### src/rtl/motor_seq_pkg.sv
// rtl/motor_seq_pkg.sv - state encoding and channel search helper shared by motor_sequencer
package motor_seq_pkg;

  localparam logic [2:0] ST_IDLE  = 3'd0;
  localparam logic [2:0] ST_ARMED = 3'd1;
  localparam logic [2:0] ST_RUN   = 3'd2;
  localparam logic [2:0] ST_GAP   = 3'd3;
  localparam logic [2:0] ST_DONE  = 3'd4;

  typedef enum logic [2:0] {
    S_IDLE  = ST_IDLE,
    S_ARMED = ST_ARMED,
    S_RUN   = ST_RUN,
    S_GAP   = ST_GAP,
    S_DONE  = ST_DONE
  } state_t;

  // Returns {found, index} of the lowest set mask bit at or above 'from'.
  function automatic logic [3:0] next_nonzero(input logic [7:0] mask, input logic [3:0] from);
    logic [3:0] r;
    r = 4'd0;
    for (int i = 7; i >= 0; i--) begin
      if (mask[i] && (4'(i) >= from)) r = {1'b1, 3'(i)};
    end
    return r;
  endfunction

endpackage

### src/rtl/tick_prescaler.sv
// rtl/tick_prescaler.sv - divides clk down to a 1-cycle tick every TICK_DIV cycles
module tick_prescaler #(
  parameter int TICK_DIV = 4
) (
  input  logic clk,
  input  logic reset,
  input  logic restart,
  output logic tick
);
  localparam int W = $clog2(TICK_DIV);

  logic [W-1:0] cnt_q;

  assign tick = (cnt_q == W'(TICK_DIV - 1)) && !restart;

  always_ff @(posedge clk) begin
    if (reset || restart || tick) cnt_q <= '0;
    else                          cnt_q <= cnt_q + 1'b1;
  end
endmodule

### src/rtl/motor_sequencer.sv
// rtl/motor_sequencer.sv - N-channel dose sequencer driving one motor per channel
// Build option PARALLEL_MODE_EN: run all nonzero channels together on the shared tick.
import motor_seq_pkg::*;

module motor_sequencer #(
  parameter int N_CH      = 3,
  parameter int CNT_W     = 4,
  parameter int TICK_DIV  = 40_000_000,
  parameter int GAP_TICKS = 1
) (
  input  logic                  clk,
  input  logic                  reset,
  input  logic                  load,
  input  logic [N_CH*CNT_W-1:0] counts,
  input  logic                  enter,
  input  logic                  abort,
  output logic [N_CH-1:0]       motor,
  output logic                  busy,
  output logic                  done,
  output logic [2:0]            state,
  output logic [2:0]            ch_idx,
  output logic [CNT_W-1:0]      remaining
);
  state_t                state_q, state_d;
  logic [N_CH*CNT_W-1:0] cnt_q, cnt_d;
  logic [2:0]            ch_q, ch_d;
  logic                  enter_q, enter_rise, tick, restart;
  logic [CNT_W-1:0]      ch_cnt [8];
  logic [7:0]            nz_mask;

`ifdef PARALLEL_MODE_EN
  logic [CNT_W-1:0] rem_q [8];
  logic [CNT_W-1:0] rem_d [8];
  logic             more;
`else
  localparam int GAP_W = $clog2(GAP_TICKS + 2);
  logic [CNT_W-1:0] rem_q, rem_d;
  logic [GAP_W-1:0] gap_q, gap_d;
  logic [3:0]       first, nxt;
`endif

  // Pad to 8 channels so a 3-bit channel index always selects a defined entry.
  for (genvar g = 0; g < 8; g++) begin : g_ch
    if (g < N_CH) begin : g_used
      assign ch_cnt[g] = cnt_q[g*CNT_W +: CNT_W];
    end else begin : g_pad
      assign ch_cnt[g] = '0;
    end
    assign nz_mask[g] = |ch_cnt[g];
  end

  assign enter_rise = enter && !enter_q;

  tick_prescaler #(.TICK_DIV(TICK_DIV)) u_presc (
    .clk     (clk),
    .reset   (reset),
    .restart (restart),
    .tick    (tick)
  );

  always_ff @(posedge clk) begin
    if (reset) begin
      state_q <= S_IDLE;
      cnt_q   <= '0;
      ch_q    <= '0;
      enter_q <= 1'b0;
`ifdef PARALLEL_MODE_EN
      rem_q   <= '{default: '0};
`else
      rem_q   <= '0;
      gap_q   <= '0;
`endif
    end else begin
      state_q <= state_d;
      cnt_q   <= cnt_d;
      ch_q    <= ch_d;
      enter_q <= enter;
      rem_q   <= rem_d;
`ifndef PARALLEL_MODE_EN
      gap_q   <= gap_d;
`endif
    end
  end

  always_comb begin
    state_d = state_q;
    cnt_d   = cnt_q;
    ch_d    = ch_q;
    rem_d   = rem_q;
    restart = 1'b1;
`ifdef PARALLEL_MODE_EN
    more = 1'b0;
    for (int i = 0; i < 8; i++) if (rem_q[i] > CNT_W'(1)) more = 1'b1;
`else
    gap_d = gap_q;
    first = next_nonzero(nz_mask, 4'd0);
    nxt   = next_nonzero(nz_mask, {1'b0, ch_q} + 4'd1);
`endif
    unique case (state_q)
      S_IDLE, S_ARMED: begin
        if (load) begin
          cnt_d   = counts;
          state_d = (|counts) ? S_ARMED : S_IDLE;
        end else if (state_q == S_ARMED && enter_rise) begin
`ifdef PARALLEL_MODE_EN
          state_d = S_RUN;
          for (int i = 0; i < 8; i++) rem_d[i] = ch_cnt[i];
`else
          if (first[3]) begin
            state_d = S_RUN;
            ch_d    = first[2:0];
            rem_d   = ch_cnt[first[2:0]];
          end
`endif
        end
      end
      S_RUN: begin
        restart = 1'b0;
        if (tick) begin
`ifdef PARALLEL_MODE_EN
          for (int i = 0; i < 8; i++) if (rem_q[i] != '0) rem_d[i] = rem_q[i] - 1'b1;
          if (!more) state_d = S_DONE;
`else
          if (rem_q > CNT_W'(1)) begin
            rem_d = rem_q - 1'b1;
          end else begin
            rem_d = '0;
            if (!nxt[3]) begin
              state_d = S_DONE;
            end else if (GAP_TICKS > 0) begin
              state_d = S_GAP;
              ch_d    = nxt[2:0];
              gap_d   = GAP_W'(GAP_TICKS);
            end else begin
              ch_d  = nxt[2:0];
              rem_d = ch_cnt[nxt[2:0]];
            end
          end
`endif
        end
      end
      S_GAP: begin
        restart = 1'b0;
`ifndef PARALLEL_MODE_EN
        if (tick) begin
          if (gap_q > GAP_W'(1)) begin
            gap_d = gap_q - 1'b1;
          end else begin
            gap_d   = '0;
            state_d = S_RUN;
            rem_d   = ch_cnt[ch_q];
          end
        end
`endif
      end
      S_DONE: begin
        state_d = S_IDLE;
        cnt_d   = '0;
        ch_d    = '0;
      end
      default: state_d = S_IDLE;
    endcase
    if (abort) begin
      state_d = S_IDLE;
      cnt_d   = '0;
      ch_d    = '0;
`ifdef PARALLEL_MODE_EN
      for (int i = 0; i < 8; i++) rem_d[i] = '0;
`else
      rem_d = '0;
      gap_d = '0;
`endif
    end
  end

  always_comb begin
    motor = '0;
    if (state_q == S_RUN) begin
      for (int i = 0; i < N_CH; i++) begin
`ifdef PARALLEL_MODE_EN
        motor[i] = (rem_q[i] != '0);
`else
        motor[i] = (ch_q == 3'(i));
`endif
      end
    end
  end

  assign busy   = (state_q == S_RUN) || (state_q == S_GAP);
  assign done   = (state_q == S_DONE);
  assign state  = state_q;
  assign ch_idx = ch_q;
`ifdef PARALLEL_MODE_EN
  assign remaining = rem_q[0];
`else
  assign remaining = rem_q;
`endif
endmodule

### config.mk
export PLATFORM = ihp-sg13g2
export DESIGN_NAME = motor_sequencer
export DESIGN_NICKNAME = d
export VERILOG_FILES = /design/src/rtl/motor_seq_pkg.sv /design/src/rtl/tick_prescaler.sv /design/src/rtl/motor_sequencer.sv
export SDC_FILE = /design/constraint.sdc
export NUM_CORES = 1
export LEC_CHECK = 0
export ABC_AREA = 0
export BUFFER_PORTS_ARGS = -buffer_cell sg13g2_buf_4
export CORE_UTILIZATION = 53
export CTS_CLUSTER_SIZE = 7
export DETAILED_ROUTE_END_ITERATION = 16
export PLACE_DENSITY_LB_ADDON = 0.3
export SETUP_SLACK_MARGIN = 0.4
export SLEW_MARGIN = 10
export SYNTH_ARGS = -nofsm -noshare
export SYNTH_HDL_FRONTEND = slang
export SYNTH_SLANG_ARGS = --single-unit
### constraint.sdc
create_clock -name clk -period 1.3 [get_ports clk]
set_input_delay 0.065 -clock clk [delete_from_list [all_inputs] [get_ports clk]]
set_output_delay 0.065 -clock clk [all_outputs]
set_load 0.01 [all_outputs]
Word-level counts from Yosys, hierarchy flattened --
Index checks and enable logic that the tools add are counted.
Cells by class: add/sub/neg operators 4, $lt $le $gt $ge 7, equal/unequal tests 18, muxes and demuxes 47, bitwise gates (word level) 2, reductions and logical operators 28
Operator list (count):
- 4-bit 2-to-1 mux | 17
- 3-bit 2-to-1 mux | 15
- 26-bit by 1-bit adder with 26-bit output, second input constant | 1
- 26-bit == test, second input constant | 1
- 4-bit binary-select mux with 3-bit select | 2
- 12-bit case mux with 2 select lines | 1
- 3-bit case mux with 3 select lines | 2
- 2-bit inequality test, second input constant | 7
- 7-bit AND reduction | 2
- 12-bit 2-to-1 mux | 1
- 4-bit case mux with 3 select lines | 1
- 12-bit OR reduction | 1
- 4-bit OR reduction | 3
- 2-bit 2-to-1 mux | 5
- 3-bit by 2-bit == test with 1-bit output, second input constant | 3
- 1-bit by 4-bit >= comparator with 1-bit output, first input constant | 2
- 4-bit >= comparator, second input constant | 2
- 3-bit NOT with 4-bit output | 2
- 3-bit by 1-bit == test with 1-bit output, second input constant | 2
- 1-bit logical AND | 6
- 3-bit logical NOT | 2
- 3-bit inequality test, second input constant | 2
- 6-bit AND reduction | 1
- 3-bit nonzero test | 2
- 16 further kinds | 23
Word-level totals: flip-flop bits (word level) 51, input port bits 17, output and inout port bits 15, logic and storage cells 113

Longest topological paths before layout --
Gate-level depths: netlist of the first run.
depth after elaboration 12, mapped depth 9, depth with buffers taken out 7

Modules after synthesis --
Synthesis of the first run repeated with hierarchy kept, for this count alone.
Second synthesis, totals: cells, all modules 336, area, all modules 5483.0 um2
By module, submodules not included:
- motor_sequencer | times used 1, cells an instance 195, area each 3064.4 um2, seq. area each 1175.7 um2
- tick_prescaler | times used 1, cells an instance 141, area each 2418.6 um2, seq. area each 1273.7 um2

Least setup slack after synthesis of the first run --
Ideal clock, no wire load.
path kind register to register, start register state_q[1], in the netlist state[1], end register ch_q[0], in the netlist ch_idx[0], setup time 0.122 ns, arrival time 1.209 ns, required time 1.178 ns, setup slack -0.031 ns, stages on the path, launching flop included 9, path buffers 2, clock period less this slack 1.331 ns, path through dfrbpq_1 -> buf_4 -> nand2b_1 -> inv_1 -> buf_4 -> nand2b_1 -> nand2b_1 -> a221oi_1 -> mux2_1
On the way: longest elaborated chain between the ends 5, elaborated cells on any way between the ends 18, those cells by class 10 x eq/ne; 1 x mux; 7 x reduce/logical
Ends and longest elaborated chain:
- from (decl) | line motor_sequencer.sv:24 | state_t state_q, state_d;
- from (signal assigned) | line motor_sequencer.sv:74 | state_q <= state_d;
- 3-bit by 2-bit == test with 1-bit output | line motor_sequencer.sv:99 | unique case (state_q)
- 2-bit OR reduction (no source line)
- 1-bit logical AND | line tick_prescaler.sv:14 | assign tick = (cnt_q == W'(TICK_DIV - 1)) && !restart;
- 2-bit by 1-bit inequality test with 1-bit output (no source line)
- 7-bit AND reduction (no source line)
- to (signal assigned) | line motor_sequencer.sv:76 | ch_q <= ch_d;
- to (decl) | line motor_sequencer.sv:26 | logic [2:0] ch_q, ch_d;
Parallel ways exist; a longest one is shown, timed or not. A chain may end at the register's enable or synchronous reset.

Worst setup path in the final report of the first run --
start register u_presc.cnt_q[9], end register state_q[0], in the netlist state[0]
On the way: longest elaborated chain between the ends 4, elaborated cells on any way between the ends 5, those cells by class 3 x eq/ne; 2 x reduce/logical
Ends and longest elaborated chain:
- from (decl) | line tick_prescaler.sv:12 | logic [W-1:0] cnt_q;
- from (signal assigned) | line tick_prescaler.sv:18 | else cnt_q <= cnt_q + 1'b1;
- 26-bit == test (*) | line tick_prescaler.sv:14
- 1-bit logical AND (*) | line tick_prescaler.sv:14
- 2-bit by 1-bit inequality test with 1-bit output (no source line)
- 6-bit AND reduction (no source line) (*)
Mark *: on every way between the ends. The rest lies on a longest branch, timed or not.

==> results.cfg, run 1 <==
[route]
drc = 0
vias_per_cell = 5.81
vias = 2897
ant_nets = 0
first_iter_violations = 189
drt-pass1-iter-count = 4
avgRoutedWirePerCell_um = 23.3
wl_um = 11600

[yosys]
syn_area_um2 = 5170
netlist_instances = 327
synth_comb_area_leader = simple AND/OR/NAND/NOR gates
synth_compound_area_frac = 0.109
synth-simple-area-share = 0.271
synthMuxAreaShare = 0.0351
yosys-top-cells-area = dfrbpq_1, nor2_1, nand2_1, a21oi_1, xor2_1
syn_area_per_cell_um2 = 15.8
synth-xor-area-share = 0.0730
ys_ff_latch = 50
yosys.area.top_type = dfrbpq_1
synth_warnings = 1
synth_top_area_frac = 0.474
ys_types = 32
synth_seq_area_share = 0.474

[die]
rows = 25
tapCellCount = 0
dieWidth_um = 134
die_h_um = 134
die_area_um2 = 17900
design.core.area_um2 = 9300
start_util = 0.556
pin_count = 32

[sta]
tightestPinTransition_ns = 0.309
rsz0062_at_grt = yes
worst_slack_ns = -0.104
setup_viol = 37
finalCritPeriodShare = 1.08
finalHoldViolations = 0
fanout_violations = 0
worst_clock_skew_ns = 0.00901
clock.fmax_ghz = 0.712
layout_min_cycle_time_ns = 1.40
drv_slew = 0
worst_slew_margin_rel = 0.877
final.setup.tns_ns = -2.34

[global_routing]
grt_pass1_wl_um = 16300
use_metal4 = 0.00289
grt_util_metal2 = 0.224
antenna_found_initial = 0
grt_overflow_total = 0
grt_use_metal3 = 0.109
grt_util_all_layers = 0.0806
grt_max_degree = 9
grt-busiest-layer = Metal2
grt_pass1_vias = 2685

[clocking]
cts.sinks = 50
numCtsBuffers = 9
cts_root_buffer = buf_4
cts_tree = done
clock_latency_ns = 0.24
h-tree-depth = 3
clk_pin_slew_worst_paths_ns = 0.05
cts_buffer_depth = 2

[finish]
final_cells = 499
final_area_um2 = 7350
area_growth_pct = 42.2
final_nets = 511
n_antenna_cell = 0
drive_above_1_share = 0.299

[outcome]
status = complete, but fails checks
violations = negative setup slack

[placement]
place_congestion = 0.436
hpwl_um = 7320
port_buffers = 30
placed_cells = 437
place_area_um2 = 6280
place_ws_ns = -0.0982

[setup_path]
worst-path-max-fanout = 3
critPathLaunchType = register
crit_arrival_ns = 1.52
crit_required_ns = 1.41
cp-end-kind = register
setup.worst_path.class = reg2reg

[power_and_ir_drop]
p_sw_uw = 509
power_frac_comb = 0.091
p_sw_frac = 0.169
p_seq_frac = 0.698
internal_power_uw = 2500
p_clk_frac = 0.211
peakVddDrop_mv = 4.48
powerDensity_nw_per_um2 = 410
p_leak_uw = 0.179

[hold_path]
min_path_type = in2reg

[flow_run]
cap_violations = 0
==> worst paths after layout <==
path              slack, ns           endpoint              start  cells past startpoint
setup / recovery      -0.10           state[0]   u_presc.cnt_q[9]                      8
hold / removal         0.04           cnt_q[1]          counts[1]                      3
hold reg to reg        0.33  u_presc.cnt_q[25]  u_presc.cnt_q[25]                      2
setup reg to reg      -0.10           state[0]   u_presc.cnt_q[9]                      8
==> routing by layer <==
layer	vias up	wire, um
Metal5	-	0
Metal4	0	846
Metal3	116	4180
Metal2	1325	6620
Metal1	1456	-
==> cell type report <==
class / instances / area [um^2]
clock buffer: 10 / 138
clock inverter: 6 / 32.7
fill: 360 / 1950
inverter: 9 / 52.6
multi-input combinational: 251 / 2840
sequential: 50 / 2460
tie: 51 / 370
timing repair buffer: 122 / 1450
==> cells in the final DEF, fill, tap and decap left out, types with 3 or more instances in the layout <==
cell,instances
nand4_1,5
and4_1,3
inv_1,13
nor2b_1,11
nand2_1,20
buf_1,54
nor4_1,5
nor4_2,4
mux2_1,10
o21ai_1,12
xor2_1,16
xnor2_1,10
dfrbpq_1,42
and3_1,3
buf_8,13
dlygate4sd3_1,11
nand3_1,10
a21o_1,7
tiehi,50
buf_2,14
nor2_1,13
nor3_2,8
buf_4,40
a21oi_1,13
and2_2,3
nand2_2,15
a21oi_2,13
dfrbpq_2,8
and2_1,9
nor2_2,26
nor3_1,9
a22oi_1,8
nand2b_1,6
==> cells by family (layout without fill, tap and decap cells) <==
kind of cell / Yosys count / count (layout)
flops: 50 / 50
simple gates: 159 / 159
buf+inv: 24 / 147
compound gates: 56 / 56
xor+xnor: 26 / 26
other cells: 2 / 51
mux: 10 / 10
==> registers in the layout, summed over array words and instances (netlist names) <==
name           count
u_presc.cnt_q     26
ch_idx             2
remaining          4
cnt_q             12
gap_q              2
state              3
enter_q            1
==> synthesized netlist by cell type <==
cell and count:
dfrbpq_1 50, nor2_1 39, nand2_1 35, a21oi_1 26, nor3_1 17, xor2_1 16
and2_1 12, o21ai_1 12, nor2b_1 11, mux2_1 10, nand3_1 10, xnor2_1 10
buf_1 9, inv_1 9, a21o_1 8, a22oi_1 8, nor4_1 8, nand2b_1 6
nand4_1 5, and4_1 4, buf_2 4, and3_1 3, a221oi_1 2, buf_4 2
nand3b_1 2, or2_1 2, or3_1 2, nand2b_2 1, nor4_2 1, or4_1 1
tiehi 1, tielo 1
==> stage by stage <==
stage,util,power (uW),hold slack [ns]
after floorplan,-,2250,0.118
after global placement,0.675,2310,0.206
after detailed placement,0.675,2320,0.208
after CTS,0.748,2970,0.000696
after global routing,0.790,3100,0.0316
final,0.790,3010,0.0381
==> repair_timing <==
| item | 4_1_cts | 5_1_grt |
|---|---|---|
| endpoints found under the hold margin | 7 | 3 |
| setup endpoints to repair | 54 | 54 |
| hold buffers | 8 | 3 |
| setup buffers | 24 | 11 |
| resized for setup | 40 | 56 |
| pin swaps | 18 | 33 |
==> power by group through the flow <==
stage	clock (uW)	combinational, uW	sequential [uW]
final	634	273	2100
after global routing	704	293	2100
after CTS	645	222	2100
after detailed placement	0	185	2130
after global placement	0	182	2130
after floorplan	0	122	2130
==> worst max-delay path, stage by stage, from the launching register on <==
cell and delay, ns:
dfrbpq_2 0.20, or4_1 0.21, nor4_2 0.12, buf_1 0.11, nand4_1 0.11, buf_2 0.11
a221oi_1 0.22, nand2b_2 0.11, o21ai_1 0.09
No activity file was read; power rests on OpenSTA's default activity.
==> run 2: changes to the inputs <==
--- a/config.mk
+++ b/config.mk
@@ -5,9 +5,9 @@
 export SDC_FILE = /design/constraint.sdc
 export NUM_CORES = 1
 export LEC_CHECK = 0
-export ABC_AREA = 0
+export ABC_AREA = 1
 export BUFFER_PORTS_ARGS = -buffer_cell sg13g2_buf_4
-export CORE_UTILIZATION = 53
+export CORE_UTILIZATION = 52
 export CTS_CLUSTER_SIZE = 7
 export DETAILED_ROUTE_END_ITERATION = 16
 export PLACE_DENSITY_LB_ADDON = 0.3
==> results.cfg, run 2 <==
[outcome]
status = complete, but fails checks
violations = negative setup slack

[finish]
layout.cells.most_common = buf_1
drive_above_1_share = 0.263
area_growth_pct = 51.5
fin_util = 0.805
n_antenna_cell = 0
largest_register_ffs = 26
final_cells = 532
layout_common_cells = buf_1, nor2_1, tiehi
final_nets = 544
max_flop_register = u_presc.cnt_q

[die]
pin_count = 32
dieWidth_um = 131
die_h_um = 131
die_area_um2 = 17200
start_util = 0.531
tapCellCount = 0
rows = 25
design.core.area_um2 = 9030

[global_routing]
grt_max_degree = 9
grt_overflow_total = 0
grt_pass1_wl_um = 16900
grt_pass1_vias = 2811
grt_util_all_layers = 0.0854
antenna_found_initial = 0

[setup_path]
cp_top_family = buffers and inverters
cp.buffers_inverters = 10
crit_required_ns = 1.42
crit_arrival_ns = 1.75
critPathLaunchType = register
cp-end-kind = register
setup.worst_path.class = reg2reg
crit_path_cell_trace = nand3_1 > nor3_2 > nand4_1 > buf_2 > buf_1 > buf_1 > buf_1 > buf_1 > buf_1 > buf_1 > buf_1 > buf_1 > buf_2 > nor2_1 > nor2_1 > nor3_2
crit_top_cell = buf_1
cpPeakStageDelay_ns = 0.19
cp_slowest_cell = dfrbpq_1
worst-path-max-fanout = 2

[sta]
rsz0062_at_grt = yes
finalHoldViolations = 0
fanout_violations = 0
finalCritPeriodShare = 1.26
worst_slack_ns = -0.335
tightestPinTransition_ns = 0.356
worst_clock_skew_ns = 0.0103
setup_viol = 37
worst_slew_margin_rel = 0.858
layout_min_cycle_time_ns = 1.63
clock.fmax_ghz = 0.612
drv_slew = 0

[placement]
port_buffers = 30
place_congestion = 0.502
hpwl_um = 7700
placed_cells = 480

[hold_path]
min_path_type = in2reg

[power_and_ir_drop]
peakVddDrop_mv = 4.60
p_sw_uw = 543
p_clk_frac = 0.211
internal_power_uw = 2530
p_leak_uw = 0.168
power_frac_comb = 0.102
powerDensity_nw_per_um2 = 423
p_sw_frac = 0.177
p_seq_frac = 0.687

[clocking]
cts_tree = done
numCtsBuffers = 9
cts.sinks = 50
h-tree-depth = 3
clock_latency_ns = 0.24
cts_root_buffer = buf_4
clk_pin_slew_worst_paths_ns = 0.06
cts_buffer_depth = 2

[route]
vias = 3005
wl_um = 12000
vias_per_cell = 5.65
drt-pass1-iter-count = 4
first_iter_violations = 221
avgRoutedWirePerCell_um = 22.5
ant_nets = 0
drc = 0

[yosys]
syn_area_um2 = 4800
netlist_instances = 334
yosysMostFrequentCell = nor2_1
ys_ff_latch = 50
synth_seq_area_share = 0.511
yosys-top-cells-area = dfrbpq_1, nor2_1, nor3_1, inv_1, nand3_1
yosys.area.top_type = dfrbpq_1
synth_commonest_cells = nor2_1, dfrbpq_1, inv_1
ys_types = 23
synth_warnings = 1
syn_area_per_cell_um2 = 14.4
synth_top_area_frac = 0.511
synthFlopType = dfrbpq_1

[flow_run]
cap_violations = 0
[run 2: logic make-up after synthesis]
| kind of cell | synth area share |
|---|---|
| AOI/OAI and AO/OA | 0.0987 |
| xor gates and xnor gates | 0.00605 |
| buffers and inverters | 0.0624 |
| DFF | 0.511 |
| other | 0.00303 |
| and+or+nand+nor | 0.319 |
[run 2: cell type report]
class                           count  area, um^2
Multi-Input combinational cell    229        2340
Fill cell                         334        1760
Clock inverter                      6        32.7
Inverter                           47         288
Timing Repair Buffer              139        1640
Sequential cell                    50        2460
Clock buffer                       10         138
Tie cell                           51         370
[run 2: through the flow]
stage / setup TNS (ns) / total power, uW / setup slack, ns / instance area, um^2 / hold slack [ns]
6_report: -8.27 / 3070 / -0.335 / 7270 / 0.0262
2_1_floorplan: -1.50 / 2260 / -0.247 / 5230 / 0.121
3_5_place_dp: -3.69 / 2350 / -0.236 / 6150 / 0.210
4_1_cts: -1.82 / 3040 / -0.233 / 6900 / 0.0135
5_1_grt: -12.23 / 3160 / -0.437 / 7270 / 0.00239
3_3_place_gp: -2.11 / 2350 / -0.177 / 6150 / 0.208
[run 2: power by group through the flow]
stage | logic, uW | registers (uW) | clock network [uW]
CTS | 276 | 2110 | 653
global route | 337 | 2110 | 714
detailed placement | 214 | 2140 | 0
finish | 314 | 2110 | 648
global placement | 207 | 2140 | 0
floorplan | 116 | 2140 | 0
[run 2: per-layer routing]
metal	routed length (um)	global-route usage
Metal2	6270	0.229
Metal5	44	0
Metal3	4710	0.126
Metal4	925	0.000551
[run 2: worst register-to-register path: cells and delay by family (launching register included)]
family,cells,stage delay (ns)
buf+inv,10,0.74
flops,1,0.19
simple gates,6,0.58
[run 2: path summary, 6_finish.rpt]
path / from / end / slack [ns] / depth (start not counted)
max: u_presc.cnt_q[2] / u_presc.cnt_q[12] / -0.33 / 16
min: counts[2] / cnt_q[2] / 0.03 / 3
max reg2reg: u_presc.cnt_q[2] / u_presc.cnt_q[12] / -0.33 / 16
min reg2reg: u_presc.cnt_q[24] / u_presc.cnt_q[24] / 0.32 / 2
[run 2: repair_timing]
action,4_1_cts,5_1_grt
endpoints found under the hold margin,1,0
hold buffers,2,0
gates resized for setup,71,31
setup endpoints to repair,54,54
setup buffers,14,20
pin swaps,9,20
==> run 3: changes to the inputs <==
--- a/config.mk
+++ b/config.mk
@@ -7,9 +7,11 @@
 export LEC_CHECK = 0
 export ABC_AREA = 1
 export BUFFER_PORTS_ARGS = -buffer_cell sg13g2_buf_4
+export CORE_ASPECT_RATIO = 2
 export CORE_UTILIZATION = 52
 export CTS_CLUSTER_SIZE = 7
 export DETAILED_ROUTE_END_ITERATION = 16
+export GPL_TIMING_DRIVEN = 0
 export PLACE_DENSITY_LB_ADDON = 0.3
 export SETUP_SLACK_MARGIN = 0.4
 export SLEW_MARGIN = 10
==> results.cfg, run 3 (synthesis results as in run 2) <==
[outcome]
status = complete, but fails checks
violations = negative setup slack

[setup_path]
crit_arrival_ns = 1.72
crit_required_ns = 1.42
cp-end-kind = register
reg2reg_depth = 12
worst-path-max-fanout = 3
rrSetupSlack_ns = -0.30
critPathLaunchType = register
r2r-end = u_presc.cnt_q[21]
rr_startpoint = u_presc.cnt_q[1]
setup.worst_path.class = reg2reg

[die]
tapCellCount = 0
dieWidth_um = 103
design.core.area_um2 = 8890
rows = 35
pin_count = 32
start_util = 0.539
die_area_um2 = 17600
die_h_um = 171

[power_and_ir_drop]
internal_power_uw = 2510
powerDensity_nw_per_um2 = 449
p_sw_frac = 0.172
p_clk_frac = 0.209
p_seq_frac = 0.698
p_leak_uw = 0.181
power_frac_comb = 0.093
p_sw_uw = 521
total_power_uw = 3030
peakVddDrop_mv = 4.42

[route]
vias = 2897
wl_um = 10700
drc = 0
avgRoutedWirePerCell_um = 21.9
drt-pass1-iter-count = 4
first_iter_violations = 214
ant_nets = 0
vias_per_cell = 5.94

[clocking]
cts_root_buffer = buf_4
cts_tree = done
clock_latency_ns = 0.23
clk_pin_slew_worst_paths_ns = 0.05
cts_buffer_depth = 2
cts.sinks = 50
numCtsBuffers = 9
h-tree-depth = 3

[finish]
largest_register_ffs = 26
nFillCells = 377
n_antenna_cell = 0
final_nets = 500
area_growth_pct = 40.9
layout.cells.most_common = nor2_1
fin_util = 0.760
layout_common_cells = nor2_1, tiehi, dfrbpq_1
drive_above_1_share = 0.258
max_flop_register = u_presc.cnt_q

[sta]
drv_slew = 0
setup_viol = 39
fanout_violations = 0
worst_slack_ns = -0.303
layout_min_cycle_time_ns = 1.60
finalCritPeriodShare = 1.23
clock.fmax_ghz = 0.624
worst_slew_margin_rel = 0.898
worst_clock_skew_ns = 0.00750
tightestPinTransition_ns = 0.255
finalHoldViolations = 0
rsz0062_at_grt = yes

[global_routing]
grt_overflow_total = 0
grt_pass1_wl_um = 15800
antenna_found_initial = 0
grt_pass1_vias = 2515
grt_util_all_layers = 0.0823
grt_max_degree = 9

[hold_path]
min_to = cnt_q[8]
holdPathStages = 3
min_path_type = in2reg
hold_path_startpoint = counts[8]

[placement]
port_buffers = 30
hpwl_um = 7270
place_congestion = 0.474

[flow_run]
cap_violations = 0
## run 3: cell types whose count changed in the layout (fill, tap and decap cells not counted), sizes merged
cell  previous run  this run
buf            147       103
## run 3: worst max path at each step
stage	from	endpoint	slack, ns
2_1_floorplan	u_presc.cnt_q[1]	u_presc.cnt_q[25]	-0.25
3_3_place_gp	u_presc.cnt_q[0]	u_presc.cnt_q[25]	-0.50
3_5_place_dp	u_presc.cnt_q[1]	u_presc.cnt_q[25]	-0.56
4_1_cts	u_presc.cnt_q[2]	u_presc.cnt_q[25]	-0.33
5_1_grt	u_presc.cnt_q[1]	u_presc.cnt_q[25]	-0.48
6_report	u_presc.cnt_q[1]	u_presc.cnt_q[21]	-0.30
## run 3: worst max-delay path, cell delays in order, from the launching register on
cell and delay [ns]:
dfrbpq_2 0.19, nand3_1 0.13, nor3_2 0.13, nand4_1 0.12, buf_2 0.12, nor3_2 0.08
nand4_1 0.16, nor3_2 0.13, nand2_2 0.09, buf_2 0.09, nor3_2 0.10, buf_1 0.10
nor3_2 0.04
## run 3: area by class of cell
class	instances	area [um^2]	share of cell area
buffer	6	79.8	0.0118
clock buffer	10	138	0.0204
sequential	50	2460	0.364
multi-input combinational	229	2250	0.333
clock inverter	6	32.7	0.00483
tie	51	370	0.0548
timing repair buffer	89	1130	0.167
inverter	47	298	0.0440
## run 3: metrics by stage
stage	setup TNS, ns	instance area [um^2]	cells	setup slack (ns)	hold slack, ns
after CTS	-7.49	6320	468	-0.331	0.0144
final	-3.84	6760	488	-0.303	0.0324
after global placement	-8.78	5670	413	-0.500	0.209
after detailed placement	-11.37	5720	420	-0.558	0.209
after global routing	-10.06	6760	488	-0.480	0.00474
after floorplan	-1.50	5230	383	-0.247	0.121
## run 3: what timing repair did
item                       in CTS  in global routing
pin swaps                      20                 27
setup endpoints to repair      51                 53
hold endpoints to repair        1                  0
resized for setup              43                 41
hold buffers                    2                  0
setup buffers                  30                 20
## run 3: per-layer routing
metal   GRT usage  vias to the layer above  routed length, um  part of all wire
Metal1          -                     1425                  -                 -
Metal5          0                        -                  0                 0
Metal4     0.0116                        0               1370              0.13
Metal3     0.0895                      224               3370              0.32
Metal2      0.255                     1248               5930              0.56
## run 3: power by group through the flow
stage,Combinational (uW),Clock [uW],Sequential (uW)
after floorplan,116,0,2140
after global placement,186,0,2150
after detailed placement,195,0,2150
after CTS,227,647,2110
after global routing,308,698,2110
final,283,632,2120
